<file path="src/rtl/instruction_fetch_unit_if.sv">
// Bus-0 memory port, execute redirect and decode handshake of the instruction fetch unit.
// The master modport is the fetch unit; the slave modport is the memory/decode/execute side.
interface instruction_fetch_unit_if #(
  parameter int N = 32
);
  logic [N-1:0] mem_addr;
  logic         mem_wr_ena;
  logic [N-1:0] mem_din;
  logic [N-1:0] mem_rdata;
  logic         redirect_valid;
  logic [N-1:0] redirect_pc;
  logic         out_valid;
  logic         out_ready;
  logic [N-1:0] out_instr;
  logic [N-1:0] out_pc;
  logic         out_fault;

  modport master (
    output mem_addr, mem_wr_ena, mem_din,
    input  mem_rdata,
    input  redirect_valid, redirect_pc,
    output out_valid, out_instr, out_pc, out_fault,
    input  out_ready
  );

  modport slave (
    input  mem_addr, mem_wr_ena, mem_din,
    output mem_rdata,
    output redirect_valid, redirect_pc,
    input  out_valid, out_instr, out_pc, out_fault,
    output out_ready
  );
endinterface

</file>
<file path="src/rtl/instruction_fetch_unit.sv">
// Fetch stage: pc, one-cycle memory latency tracking, 2-entry instruction buffer, redirect flush.
// Optional FETCH_MISALIGN_TRAP_EN: misaligned redirects raise a sticky out_fault instead of being aligned.
module instruction_fetch_unit #(
  parameter int           N        = 32,
  parameter logic [N-1:0] RESET_PC = 32'h4000_0000
) (
  input  logic clk,
  input  logic rstb,
  instruction_fetch_unit_if.master bus
);
  localparam int DEPTH = 2;

  logic [N-1:0] pc_reg;
  logic         inflight_reg;
  logic [N-1:0] inflight_pc_reg;
  logic [1:0]   occ_reg;
  logic         head_reg;
  logic         tail_reg;

  logic [N-1:0] entry_pc    [DEPTH];
  logic [N-1:0] entry_instr [DEPTH];

  logic         redirect;
  logic         pop;
  logic         push;
  logic         issue;
  logic         fault;
  logic [2:0]   demand;
  logic [N-1:0] redirect_target;

  assign redirect = bus.redirect_valid;
  assign pop      = (occ_reg != 2'd0) & bus.out_ready & ~redirect;
  assign push     = inflight_reg & ~redirect;
  // Words already owed to the buffer after this cycle's pop; issuing is safe only below 2.
  assign demand   = {1'b0, occ_reg} + {2'b00, inflight_reg} - {2'b00, pop};
  assign issue    = ~redirect & ~fault & (demand < 3'd2);

`ifdef FETCH_MISALIGN_TRAP_EN
  logic fault_reg;

  assign redirect_target = bus.redirect_pc;

  always_ff @(posedge clk or posedge rstb) begin
    if (rstb) begin
      fault_reg <= 1'b0;
    end else if (redirect) begin
      fault_reg <= |bus.redirect_pc[1:0];
    end
  end

  assign fault = fault_reg;
`else
  assign redirect_target = bus.redirect_pc & {{(N-2){1'b1}}, 2'b00};
  assign fault           = 1'b0;
`endif

  always_ff @(posedge clk or posedge rstb) begin
    if (rstb) begin
      pc_reg          <= RESET_PC;
      inflight_reg    <= 1'b0;
      inflight_pc_reg <= '0;
      occ_reg         <= 2'd0;
      head_reg        <= 1'b0;
      tail_reg        <= 1'b0;
    end else if (redirect) begin
      // The word returning this cycle belongs to the old stream and is dropped.
      pc_reg       <= redirect_target;
      inflight_reg <= 1'b0;
      occ_reg      <= 2'd0;
      head_reg     <= 1'b0;
      tail_reg     <= 1'b0;
    end else begin
      inflight_reg <= issue;
      if (issue) begin
        inflight_pc_reg <= pc_reg;
        pc_reg          <= pc_reg + N'(4);
      end
      if (push) begin
        tail_reg <= ~tail_reg;
      end
      if (pop) begin
        head_reg <= ~head_reg;
      end
      occ_reg <= occ_reg + {1'b0, push} - {1'b0, pop};
    end
  end

  for (genvar gi = 0; gi < DEPTH; gi++) begin : g_entry
    logic [N-1:0] pc_q;
    logic [N-1:0] instr_q;

    always_ff @(posedge clk or posedge rstb) begin
      if (rstb) begin
        pc_q    <= '0;
        instr_q <= '0;
      end else if (push && (tail_reg == 1'(gi))) begin
        pc_q    <= inflight_pc_reg;
        instr_q <= bus.mem_rdata;
      end
    end

    assign entry_pc[gi]    = pc_q;
    assign entry_instr[gi] = instr_q;
  end

  assign bus.mem_addr   = pc_reg;
  assign bus.mem_wr_ena = 1'b0;
  assign bus.mem_din    = '0;

  assign bus.out_valid = (occ_reg != 2'd0) & ~redirect;
  assign bus.out_instr = entry_instr[head_reg];
  assign bus.out_pc    = entry_pc[head_reg];
  assign bus.out_fault = fault;
endmodule

</file>
<file path="src/flat_wrapper.sv">
// flat-port wrapper written by rule: the top's interface ports become plain ports
module instruction_fetch_unit_flat 
#(
  parameter int           N        = 32,
  parameter logic [N-1:0] RESET_PC = 32'h4000_0000
)
  (clk, rstb, bus_mem_addr, bus_mem_wr_ena, bus_mem_din, bus_mem_rdata, bus_redirect_valid, bus_redirect_pc, bus_out_valid, bus_out_instr, bus_out_pc, bus_out_fault, bus_out_ready);
  instruction_fetch_unit_if #(.N(N)) bus_i ();
  input  logic clk;
  input  logic rstb;
  output wire logic [$bits(bus_i.mem_addr)-1:0] bus_mem_addr;
  output wire logic [$bits(bus_i.mem_wr_ena)-1:0] bus_mem_wr_ena;
  output wire logic [$bits(bus_i.mem_din)-1:0] bus_mem_din;
  input wire logic [$bits(bus_i.mem_rdata)-1:0] bus_mem_rdata;
  input wire logic [$bits(bus_i.redirect_valid)-1:0] bus_redirect_valid;
  input wire logic [$bits(bus_i.redirect_pc)-1:0] bus_redirect_pc;
  output wire logic [$bits(bus_i.out_valid)-1:0] bus_out_valid;
  output wire logic [$bits(bus_i.out_instr)-1:0] bus_out_instr;
  output wire logic [$bits(bus_i.out_pc)-1:0] bus_out_pc;
  output wire logic [$bits(bus_i.out_fault)-1:0] bus_out_fault;
  input wire logic [$bits(bus_i.out_ready)-1:0] bus_out_ready;
  assign bus_mem_addr = bus_i.mem_addr;
  assign bus_mem_wr_ena = bus_i.mem_wr_ena;
  assign bus_mem_din = bus_i.mem_din;
  assign bus_i.mem_rdata = bus_mem_rdata;
  assign bus_i.redirect_valid = bus_redirect_valid;
  assign bus_i.redirect_pc = bus_redirect_pc;
  assign bus_out_valid = bus_i.out_valid;
  assign bus_out_instr = bus_i.out_instr;
  assign bus_out_pc = bus_i.out_pc;
  assign bus_out_fault = bus_i.out_fault;
  assign bus_i.out_ready = bus_out_ready;
  instruction_fetch_unit #(.N(N), .RESET_PC(RESET_PC)) u_core (.clk(clk), .rstb(rstb), .bus(bus_i));
endmodule
</file>
<file path="config.mk">
export PLATFORM = asap7
export DESIGN_NAME = instruction_fetch_unit_flat
export DESIGN_NICKNAME = d
export VERILOG_FILES = /design/src/rtl/instruction_fetch_unit_if.sv /design/src/rtl/instruction_fetch_unit.sv /design/src/flat_wrapper.sv
export SDC_FILE = /design/constraint.sdc
export NUM_CORES = 1
export LEC_CHECK = 0
export BUFFER_PORTS_ARGS = -buffer_cell BUFx2_ASAP7_75t_R
export CAP_MARGIN = 10
export CORE_ASPECT_RATIO = 1.4
export CORE_UTILIZATION = 49
export CORNER = BC
export DETAILED_ROUTE_END_ITERATION = 10
export GPL_TIMING_DRIVEN = 0
export PLACE_DENSITY = 0.75
export SLEW_MARGIN = 10
export SYNTH_ARGS = -nofsm -noshare
export SYNTH_HDL_FRONTEND = slang
export SYNTH_SLANG_ARGS = --single-unit
</file>
<file path="constraint.sdc">
# times in ps, capacitances in fF
create_clock -name clk -period 500 [get_ports clk]
set_input_delay 50 -clock clk [delete_from_list [all_inputs] [get_ports clk]]
set_output_delay 50 -clock clk [all_outputs]
set_load 5 [all_outputs]
</file>
# Yosys cells after proc, flatten, opt, wreduce, memory -nomap -nowiden
# Cells that the tools add are included.
# op_classes
addsub	5
order_cmp	2
muxes	14
bitwise	9
reduce_logical	7
# op_table
op	n
$mux W32	8
$add A32 B3 Y32 const B	1
$reduce_bool A2 Y1	4
$and A1 B1 Y1	5
$mux W1	5
$add A2 B1 Y3	1
$lt A3 B2 Y1 const B	1
$not A1 Y1	3
$sub A3 B1 Y3	1
$add A2 B1 Y2	1
$ge A2 B2 Y1 const B	1
$logic_and A1 B1 Y1	2
$mux W2	1
$not A1 Y2	1
$reduce_and A2 Y1	1
$sub A2 B1 Y2	1
# totals
register_bits	197
inputBits	68
out_inout_bits	131

# Longest topological paths before layout
# Gate-level depths: netlist (run 1).
# depth
depth_word	8
mapped_depth	7
ltp_nobuf	5

# Worst setup path after synthesis (run 1)
# No wires, ideal clock.
# synth_timing
path_kind	register -> register
start	register u_core.pc_reg[2], in the netlist u_core.bus.mem_addr[2]
end	register u_core.pc_reg[26], in the netlist u_core.bus.mem_addr[26]
setup_time_ps	4.9
arrival_ps	213.8
slack_ps	281.3
stages_incl_launch_ff	6
path_buffers	0
period_less_slack_ps	218.7
cell_sequence	DFFASRHQNx1 > OR5x1 > OR5x2 > OR4x1 > OR3x1 > AO31x2
# synth_via
elab_chain_len	3
# synth_rtl
item	line	text
from (decl)	instruction_fetch_unit.sv:13	logic [N-1:0] pc_reg;
from (signal assigned)	instruction_fetch_unit.sv:67	pc_reg <= redirect_target;
from (signal assigned)	instruction_fetch_unit.sv:76	pc_reg <= pc_reg + N'(4);
$add A32 B3 Y32	instruction_fetch_unit.sv:76	
$mux W32	instruction_fetch_unit.sv:74	if (issue) begin
$mux W32	instruction_fetch_unit.sv:65	end else if (redirect) begin
# No other way between the ends. The select of a mux whose other input is x is not followed.
# A chain may end at the register's enable or synchronous reset.

# Final worst setup path (run 1)
# layout_timing
start	register u_core.head_reg
end	output port bus_out_pc[21]
# layout_via
elab_chain_len	4
# layout_rtl
item	line	text
from (decl)	instruction_fetch_unit.sv:17	logic head_reg;
from (signal assigned)	instruction_fetch_unit.sv:82	head_reg <= ~head_reg;
$not A1 Y2 (not written as such)	instruction_fetch_unit.sv:112	assign bus.out_pc = entry_pc[head_reg];
$mux W32 (not written as such) (3 in series)	instruction_fetch_unit.sv:112	
to (decl)	flat_wrapper.sv:19	output wire logic [$bits(bus_i.out_pc)-1:0] bus_out_pc;
# No other way between the ends. The select of a mux whose other input is x is not followed.

==> qor.csv, run 1 <==
stage,metric,value,unit
run_status,outcome,"complete, no violations",
placed_design,hpwl,2240,microns
route,wl_m4,284,microns
setup_path,critPathKind,reg2out,
setup_path,crit_required,450,ps
placed_design,portBuffers,158,
route,wirelength,2950,microns
cells_and_area,final_cell_mix,"293 x BUFx2, 190 x OA21x2, 189 x DFFASRHQNx1, 189 x TIEHIx1, 156 x NAND2x1",
timing,fin_worst_skew,3.86,ps
power,p_leak,91.2,nW
route,firstDrtPassIters,4,
route,num_vias,9798,
route,drc_errors,0,
clock_tree,numCtsBuffers,17,
timing,post-route-period-util,57.2,%
clock_tree,cts-root-buf,BUFx4,
floorplan,fp.dieArea,361,sq um
timing,setup_slack,214,ps
route,routed-wl-m3,1580,microns
setup_path,cp-end-kind,output pin,
setup_path,critPathLaunchType,flip-flop,
power,fin_total_pwr,1.96,mW
setup_path,critical_path.top_delay_family,buffers and inverters,
floorplan,die-width,16.4,microns
synth,yosys_warnings,1,
cells_and_area,top_regs,"u_core.g_entry.instr_q x64, u_core.g_entry.pc_q x60",
global_routing,busiest_layer,M3,
route,wl_m2,991,microns
global_routing,m2_usage,20.8,%
global_routing,use_m4,3.28,%
setup_path,cp_common_cell,BUFx2,
timing,rsz0062_at_grt,no,
cells_and_area,post_route_cells_drive_above_1_share,44.7,%
synth,synth_cell_types,28,
placed_design,gp_congestion,0.556,
timing,hold_viol_final,0,
global_routing,gr-total-overflow,0,
setup_path,max_stage_delay,38,ps
timing,finalSetupTns,0,ps
floorplan,design.core.area,286,sq um
timing,finalSetupViolCount,0,
global_routing,grt_pass1_wl,4670,microns
setup_path,worstPathCellList,BUFx2 > BUFx2 > BUFx2 > OA21x2 > BUFx2,
cells_and_area,largest_register,u_core.g_entry.instr_q,
synth,synth_seq_cells,189,
setup_path,cp_num_buf_inv,4,
route,avgRoutedWirePerCell,1.87,microns
clock_tree,cts.path.max_buffers,2,
min_path,hold_path_class,in2async,
clock_tree,cts_tree,done,
global_routing,m3_usage,22.6,%
setup_path,cpMaxStageDelayCell,DFFASRHQNx1,
floorplan,placement_rows,74,
floorplan,start_util,49.4,%
cells_and_area,final_common_cell,BUFx2,
floorplan,die_h,22.1,microns
timing,finalCriticalPeriod,286,ps
power,power.density,11100,nW/um^2
synth,synth_cells,973,
global_routing,grt_pass1_vias,9243,
clock_tree,clk_pin_slew,14,ps
global_routing,grt_max_degree,58,
cells_and_area,layout.nets,1486,
clock_tree,clock-sinks,189,
global_routing,grt_util_all_layers,10.2,%
timing,worstMarginPinSlew,112,ps
route,antenna_left,0,
timing,slew_headroom,64.9,%
setup_path,crit_fanout,10,
clock_tree,htreeDepth,4,
route,drt_iter0_drc,169,
placed_design,post-place-ws,265,ps
route,vias_per_cell,6.21,
cells_and_area,final_core_util,61.7,%
timing,final_max_slew_viol_count,0,
synth,synth-seq-area-share,50.7,%
clock_tree,clk_latency,63,ps
power,max-vdd-ir-drop,3650,uV
floorplan,top_level_ports,199,
timing,max_freq,3.50,GHz
flow_run,drv_cap,0,
setup_path,arrival,236,ps
synth,avgSynthCellArea,0.145,sq um
cells_and_area,diodes,0,
synth,synth_area,141,sq um
cells_and_area,syn_to_final_growth,24.8,%
cells_and_area,largest_reg_flops,64,
-- worst register-to-register path, stage delays in order (launching register included) --
cell         delay (ps)
DFFASRHQNx1          55
OR5x1                46
OR3x2                36
BUFx3                26
OR5x1                38
XNOR2x1              11
AO21x1               15
-- worst paths after layout --
check | to | from | cells past startpoint | slack [ps]
worst max-delay path | bus_out_pc[21] | u_core.head_reg$_DFFE_PP0P_ | 5 | 214
worst min-delay path | u_core.g_entry[1].instr_q[26]$_DFFE_PP0P_ | rstb | 3 | 4
worst max register to register | u_core.bus.mem_addr[22]$_DFFE_PP0P_ | u_core.bus.mem_addr[2]$_DFFE_PP0P_ | 6 | 258
worst min register to register | u_core.g_entry[0].pc_q[27]$_DFFE_PP0P_ | u_core.g_entry[0].pc_q[27]$_DFFE_PP0P_ | 1 | 40
max in group asynchronous | u_core.g_entry[0].pc_q[16]$_DFFE_PP0P_ | rstb | 6 | 363
min in group clk | u_core.bus.mem_addr[30]$_DFFE_PP1P_ | bus_redirect_pc[30] | 3 | 5
-- repair_timing --
action | in CTS | in global routing
hold buffers | 38 | 2
setup buffers | 0 | 0
gates resized for setup | 0 | 0
hold endpoints to repair | 48 | 2
-- per-stage QoR --
step                hold WS, ps  std cells  instance area, sq um
detailed placement         39.8       1507                   168
global route               1.12       1579                   176
floorplan                  38.4       1198                   151
finish                     4.27       1579                   176
global placement           39.5       1504                   167
CTS                       0.809       1577                   176
-- cell families (layout without fill, tap and decap cells) --
family                    count (synthesis)  count (layout)  share of synthesized area [%]
AOI/OAI and AO/OA                       263             263                           19.5
DFF                                     189             189                           50.7
xor gates and xnor gates                 23              23                           2.67
other                                     2             227                         0.0619
buffers and inverters                   196             429                           8.09
and+or+nand+nor                         300             300                           19.0
-- metal layers --
metal	vias up	part of all wire, %
M4	95	9.6
M7	-	0
M1	3741	-
M5	0	3.1
M2	5409	34
M6	0	0
M3	553	54
-- synthesized netlist by cell type --
cell type,n,area (sq um)
AND2x2,56,4.90
AND3x1,6,0.525
AO21x1,27,2.36
AO22x1,1,0.131
AO31x2,3,0.700
AOI21x1,33,3.85
BUFx2,95,6.93
BUFx3,2,0.175
DFFASRHQNx1,189,71.6
INVx1,99,4.33
NAND2x1,156,13.6
NOR3x1,1,0.160
OA211x2,1,0.117
OA21x2,190,19.4
OA222x2,1,0.175
OAI21x1,6,0.700
OAI22x1,1,0.146
OR2x2,36,3.15
OR3x1,20,1.75
OR3x2,3,0.306
OR4x1,11,1.12
OR5x1,10,1.17
OR5x2,1,0.131
TIEHIx1,1,0.0437
TIELOx1,1,0.0437
XNOR2x1,6,1.05
XNOR2x2,15,2.41
XOR2x2,2,0.321
-- power by group --
group          total, mW  internal [mW]  switching (mW)
logic              0.676          0.320           0.356
registers          0.809          0.718          0.0911
clock network      0.478          0.260           0.219
total               1.96           1.30           0.666
-- cell type report --
type	count	area [sq um]
Tie cell	227	9.93
Buffer	97	7.10
Timing Repair Buffer	201	15.4
Tap cell	148	4.32
Clock inverter	10	1.11
Fill cell	1569	109
Sequential cell	189	71.6
Inverter	99	4.37
Clock buffer	22	4.42
Multi-Input combinational cell	586	58.2
Power figures use the tool's default switching activity.
==> run 2: changes to the inputs <==
--- a/config.mk
+++ b/config.mk
@@ -12,7 +12,7 @@
 export CORNER = BC
 export DETAILED_ROUTE_END_ITERATION = 10
 export GPL_TIMING_DRIVEN = 0
-export PLACE_DENSITY = 0.75
+export PLACE_DENSITY = 0.73
 export SLEW_MARGIN = 10
 export SYNTH_ARGS = -nofsm -noshare
 export SYNTH_HDL_FRONTEND = slang
==> constraint.sdc (replaced) <==
# times in ps, capacitances in fF
create_clock -name clk -period 275 [get_ports clk]
set_input_delay 27.5 -clock clk [delete_from_list [all_inputs] [get_ports clk]]
set_output_delay 27.5 -clock clk [all_outputs]
set_load 5 [all_outputs]
==> run 2 against run 1 <==
  * Clock power up 72%
  * Cell area up 4.4%
  * Via count up 4.5%
  * Power up 82%
  * Die area unchanged
  * Sequential share of layout area down 1.7 points
  * Sequential power up 82%
  * Non-clock buffer count up 118
  * Register-to-register slack worse by 240 ps
  * Largest cell class unchanged
  * Largest power group unchanged
  * Highest routed layer unchanged
==> qor.csv, run 2 (synthesis results as in run 1) <==
stage,metric,value,unit
setup_path,critPathKind,reg2out,
timing,finalCriticalPeriod,263,ps
route,num_vias,10200,
setup_path,arrival,235,ps
floorplan,design.core.area,286,sq um
route,avgRoutedWirePerCell,1.81,microns
timing,slew_headroom,59.6,%
setup_path,max_stage_delay,39,ps
route,drc_errors,0,
timing,finalSetupViolCount,0,
setup_path,critPathLaunchType,flip-flop,
global_routing,grt_util_all_layers,10.6,%
global_routing,grt_max_degree,75,
floorplan,placement_rows,74,
floorplan,fp.dieArea,361,sq um
floorplan,top_level_ports,199,
global_routing,gr-total-overflow,0,
clock_tree,postCtsSetupBuffers,0,
clock_tree,clock-sinks,189,
placed_design,gp_congestion,0.564,
floorplan,start_util,49.4,%
timing,hold_viol_final,0,
timing,final_max_slew_viol_count,0,
setup_path,cp-end-kind,output pin,
clock_tree,htreeDepth,4,
placed_design,post-place-ws,38.4,ps
clock_tree,cts-root-buf,BUFx4,
timing,post-route-period-util,95.5,%
setup_path,critical_path.top_delay_family,buffers and inverters,
setup_path,crit_required,248,ps
setup_path,crit_fanout,10,
clock_tree,cts_tree,done,
setup_path,cp_num_buf_inv,4,
floorplan,die-width,16.4,microns
cells_and_area,post_route_cells_drive_above_1_share,48.8,%
cells_and_area,final_area,184,sq um
power,power.density,19400,nW/um^2
cells_and_area,largest_register,u_core.g_entry.instr_q,
flow_run,drv_cap,0,
timing,rsz0062_at_grt,no,
cells_and_area,largest_reg_flops,64,
route,wl_m2,1040,microns
placed_design,hpwl,2220,microns
route,antenna_left,0,
cells_and_area,syn_to_final_growth,30.3,%
placed_design,dpl_cell_area,168,sq um
run_status,outcome,"complete, no violations",
global_routing,grt_pass1_wl,4910,microns
cells_and_area,diodes,0,
timing,worstMarginPinSlew,129,ps
global_routing,grt_pass1_vias,10100,
clock_tree,clk_latency,64,ps
power,fin_total_pwr,3.58,mW
cells_and_area,top_regs,"u_core.g_entry.instr_q x64, u_core.g_entry.pc_q x60",
power,max-vdd-ir-drop,5250,uV
route,wirelength,3070,microns
timing,whs,4.01,ps
timing,setup_slack,12.5,ps
power,p_leak,95.8,nW
timing,max_freq,3.81,GHz
floorplan,die_h,22.1,microns
route,wl_m4,271,microns
cells_and_area,final_common_cell,BUFx2,
route,routed-wl-m3,1670,microns
min_path,hold_path_class,in2reg,
cells_and_area,n_fill_cell,1585,
timing,fin_worst_skew,4.06,ps
clock_tree,cts.path.max_buffers,2,
route,firstDrtPassIters,4,
route,vias_per_cell,6.04,
setup_path,worstPathCellList,BUFx2 > BUFx2 > BUFx2 > OA21x2 > BUFx2,
route,drt_iter0_drc,243,
cells_and_area,layout.nets,1604,
clock_tree,clk_pin_slew,13,ps
setup_path,cp_common_cell,BUFx2,
setup_path,cpMaxStageDelayCell,DFFASRHQNx1,
clock_tree,numCtsBuffers,17,
cells_and_area,final_cell_mix,"416 x BUFx2, 190 x OA21x2, 189 x DFFASRHQNx1, 189 x TIEHIx1, 156 x NAND2x1",
placed_design,portBuffers,158,
timing,finalSetupTns,0,ps
## run 2: power by group
part           switching, mW  internal, mW  total [mW]
Sequential             0.166          1.31        1.47
Clock                  0.363         0.460       0.823
Combinational          0.663         0.622        1.28
Total                   1.19          2.39        3.58
## run 2: worst paths after layout
| kind | slack, ps | start | to | cells after the start |
|---|---|---|---|---|
| min reg2reg | 40 | u_core.g_entry[0].pc_q[30]$_DFFE_PP0P_ | u_core.g_entry[0].pc_q[30]$_DFFE_PP0P_ | 1 |
| min | 4 | bus_mem_rdata[8] | u_core.g_entry[0].instr_q[8]$_DFFE_PP0P_ | 4 |
| max reg2reg | 19 | u_core.bus.mem_addr[9]$_DFFE_PP0P_ | u_core.bus.mem_addr[27]$_DFFE_PP0P_ | 7 |
| max in group asynchronous | 141 | rstb | u_core.g_entry[0].pc_q[17]$_DFFE_PP0P_ | 7 |
| max | 12 | u_core.head_reg$_DFFE_PP0P_ | bus_out_pc[11] | 5 |
| min in group asynchronous | 14 | rstb | u_core.g_entry[1].pc_q[4]$_DFFE_PP0P_ | 5 |
## run 2: worst register-to-register path, delay by kind of cell (launching register included)
kind,cells,stage delay [ps]
and+or+nand+nor,3,119
DFF,1,58
AOI/OAI and AO/OA,2,29
buffers and inverters,2,37
## run 2: final cells by class
cell class / instances / area (sq um) / share of cell area (%)
clock buffer: 26 / 4.59 / 2.49
tap: 148 / 4.32 / 2.34
buffer: 97 / 7.10 / 3.85
tie: 227 / 9.93 / 5.39
sequential: 189 / 71.6 / 38.9
clock inverter: 4 / 0.350 / 0.190
inverter: 99 / 4.37 / 2.37
multi-input combinational: 586 / 58.2 / 31.6
timing repair buffer: 319 / 23.8 / 12.9
## run 2: metal layers
layer | global-route usage (%) | vias up | part of all wire, %
M1 | - | 3977 | -
M2 | 21.6 | 5647 | 34
M3 | 23.9 | 518 | 54
M4 | 3.14 | 94 | 8.8
M5 | 2.79 | 0 | 2.9
M6 | 0 | 0 | 0
M7 | 0 | - | 0
## run 2: timing repair
| item | 4_1_cts | 5_1_grt |
|---|---|---|
| setup endpoints to repair | 0 | 0 |
| hold buffers | 148 | 11 |
| resized for setup | 0 | 0 |
| endpoints found under the hold margin | 149 | 12 |
## run 2: metrics by stage
step	util [%]	cells
after floorplan	-	1198
after global placement	58.4	1504
after detailed placement	58.7	1506
after CTS	64.2	1684
after global routing	64.4	1695
final	64.4	1695
==> run 3: changes to the inputs <==
--- a/config.mk
+++ b/config.mk
@@ -7,7 +7,7 @@
 export LEC_CHECK = 0
 export BUFFER_PORTS_ARGS = -buffer_cell BUFx2_ASAP7_75t_R
 export CAP_MARGIN = 10
-export CORE_ASPECT_RATIO = 1.4
+export CORE_ASPECT_RATIO = 0.6
 export CORE_UTILIZATION = 49
 export CORNER = BC
 export DETAILED_ROUTE_END_ITERATION = 10
==> run 3 against run 2 <==
  * First-iteration DRC count shrank 0.82%
  * Sequential power is essentially flat
  * Setup slack gained 2.6 ps
  * Register-to-register slack gained 16 ps
==> qor.csv, run 3 (synthesis results as in run 1) <==
stage,metric,value,unit
setup_path,cp_common_cell,BUFx2,
clock_tree,postCtsSetupBuffers,0,
floorplan,placement_rows,48,
floorplan,top_level_ports,199,
setup_path,r2r-start,u_core.bus.mem_addr[2]$_DFFE_PP0P_,
setup_path,max_stage_delay,37,ps
min_path,holdPathEnd,u_core.bus.mem_addr[15]$_DFFE_PP0P_,
route,wl_m4,431,microns
placed_design,gp_congestion,0.561,
timing,max_freq,3.85,GHz
floorplan,die_h,15.2,microns
timing,worstMarginPinSlew,108,ps
min_path,hold_path.startpoint,bus_redirect_pc[15],
min_path,hold_path_class,in2reg,
cells_and_area,top_regs,"u_core.g_entry.instr_q x64, u_core.g_entry.pc_q x60",
timing,final_max_slew_viol_count,0,
floorplan,die-width,23.9,microns
placed_design,hpwl,2430,microns
route,routed-wl-m3,1500,microns
route,vias_per_cell,6.74,
flow_run,drv_cap,0,
setup_path,r2r_slack,35,ps
setup_path,cp-end-kind,output pin,
clock_tree,cts-root-buf,BUFx8,
clock_tree,clock-sinks,189,
placed_design,post-place-ws,41.1,ps
timing,hold_viol_final,0,
cells_and_area,layout.cells.non_filler,1606,
floorplan,design.core.area,283,sq um
cells_and_area,largest_reg_flops,64,
route,wirelength,3340,microns
route,num_vias,10800,
setup_path,cpMaxStageDelayCell,DFFASRHQNx1,
global_routing,gr-total-overflow,0,
timing,finalSetupTns,0,ps
setup_path,arrival,232,ps
timing,rsz0062_at_grt,no,
route,drc_errors,0,
run_status,outcome,"complete, no violations",
route,antenna_left,0,
clock_tree,cts_tree,done,
clock_tree,hold_buffers,122,
setup_path,worstPathCellList,BUFx2 > BUFx2 > BUFx2 > OA21x2 > BUFx2,
timing,slew_headroom,66.2,%
cells_and_area,multiInputGateArea,58.2,sq um
cells_and_area,syn_to_final_growth,29.0,%
cells_and_area,n_fill_cell,1504,
cells_and_area,post_route_cells_drive_above_1_share,47.5,%
floorplan,start_util,49.9,%
min_path,hold_depth,4,
setup_path,crit_required,248,ps
cells_and_area,diodes,0,
setup_path,critPathLaunchType,flip-flop,
power,p_leak,96.6,nW
setup_path,critPathKind,reg2out,
timing,finalCriticalPeriod,260,ps
setup_path,r2r_end,u_core.bus.mem_addr[11]$_DFFE_PP0P_,
setup_path,crit_fanout,10,
clock_tree,htreeDepth,4,
setup_path,r2r_cells,6,
global_routing,grt_util_all_layers,11.4,%
clock_tree,cts.path.max_buffers,2,
cells_and_area,largest_register,u_core.g_entry.instr_q,
clock_tree,clk_latency,60,ps
global_routing,grt_pass1_wl,5200,microns
timing,finalSetupViolCount,0,
clock_tree,numCtsBuffers,17,
power,max-vdd-ir-drop,12600,uV
clock_tree,clk_pin_slew,11,ps
timing,fin_worst_skew,5.02,ps
route,firstDrtPassIters,4,
global_routing,grt_pass1_vias,9991,
route,drt_iter0_drc,241,
route,avgRoutedWirePerCell,2.08,microns
clock_tree,cts.repair.resized,0,
cells_and_area,final_cell_mix,"377 x BUFx2, 190 x OA21x2, 189 x DFFASRHQNx1, 189 x TIEHIx1, 156 x NAND2x1",
timing,post-route-period-util,94.5,%
floorplan,fp.dieArea,363,sq um
timing,setup_slack,15.1,ps
placed_design,place_inst,1455,
cells_and_area,final_common_cell,BUFx2,
cells_and_area,layout.nets,1568,
power,power.density,21100,nW/um^2
global_routing,grt_max_degree,62,
placed_design,portBuffers,158,
route,wl_m2,1280,microns
cells_and_area,seq_area,71.6,sq um
==> run 3: changes by cell type in the layout (fill, tap and decap cells not counted), sizes merged <==
cell and delta:
BUF -37
==> run 3: metrics by stage <==
stage	area, sq um	utilization [%]	hold WS [ps]	total power [mW]
3_5_place_dp	167	58.8	37.9	2.72
4_1_cts	182	64.3	0.0359	3.85
6_report	182	64.3	2.35	3.85
3_3_place_gp	166	58.4	39.5	2.71
2_1_floorplan	151	-	29.4	2.46
5_1_grt	182	64.3	1.79	3.95
==> run 3: cell type report <==
type                    count  area share [%]
tie cells                 227            5.44
well taps                  96            1.53
plain buffers              97            3.89
clock buffers              25            3.63
inverters                  99            2.40
clock inverters             4           0.184
multi-input cells         586            31.9
repair buffers            283            11.7
flip-flops and latches    189            39.3
==> run 3: worst max path at each step <==
stage	slack (ps)	start	to	cells past startpoint
finish	15	u_core.head_reg$_DFFE_PP0P_	bus_out_pc[23]	5
global route	5	u_core.head_reg$_DFFE_PP0P_	bus_out_pc[23]	5
detailed placement	41	u_core.bus.mem_addr[9]$_DFFE_PP0P_	u_core.bus.mem_addr[27]$_DFFE_PP0P_	6
floorplan	56	u_core.bus.mem_addr[2]$_DFFE_PP0P_	u_core.bus.mem_addr[26]$_DFFE_PP0P_	5
global placement	18	rstb	u_core.bus.mem_addr[30]$_DFFE_PP1P_	2
CTS	14	u_core.head_reg$_DFFE_PP0P_	bus_out_pc[23]	5
==> run 3: report_power, final <==
group          switching (mW)  internal [mW]  leakage, nW  total, mW
Combinational           0.666          0.601         66.9       1.27
Sequential              0.171           1.31         22.9       1.48
Clock                   0.417          0.684         6.77       1.10
Total                    1.25           2.59         96.6       3.85
==> run 3: worst max-delay path: cells and delay by family (launching register included) <==
family	cells	cell delay, ps
buf+inv	4	105
compound gates	1	25
flops	1	37
==> run 3: metal layers <==
layer	share of wire [%]	track usage, %	vias up
M1	-	-	3901
M2	38	28.8	5910
M5	3.9	3.33	2
M7	0	0	-
M3	45	20.8	856
M4	13	3.54	161
M6	0	0	2
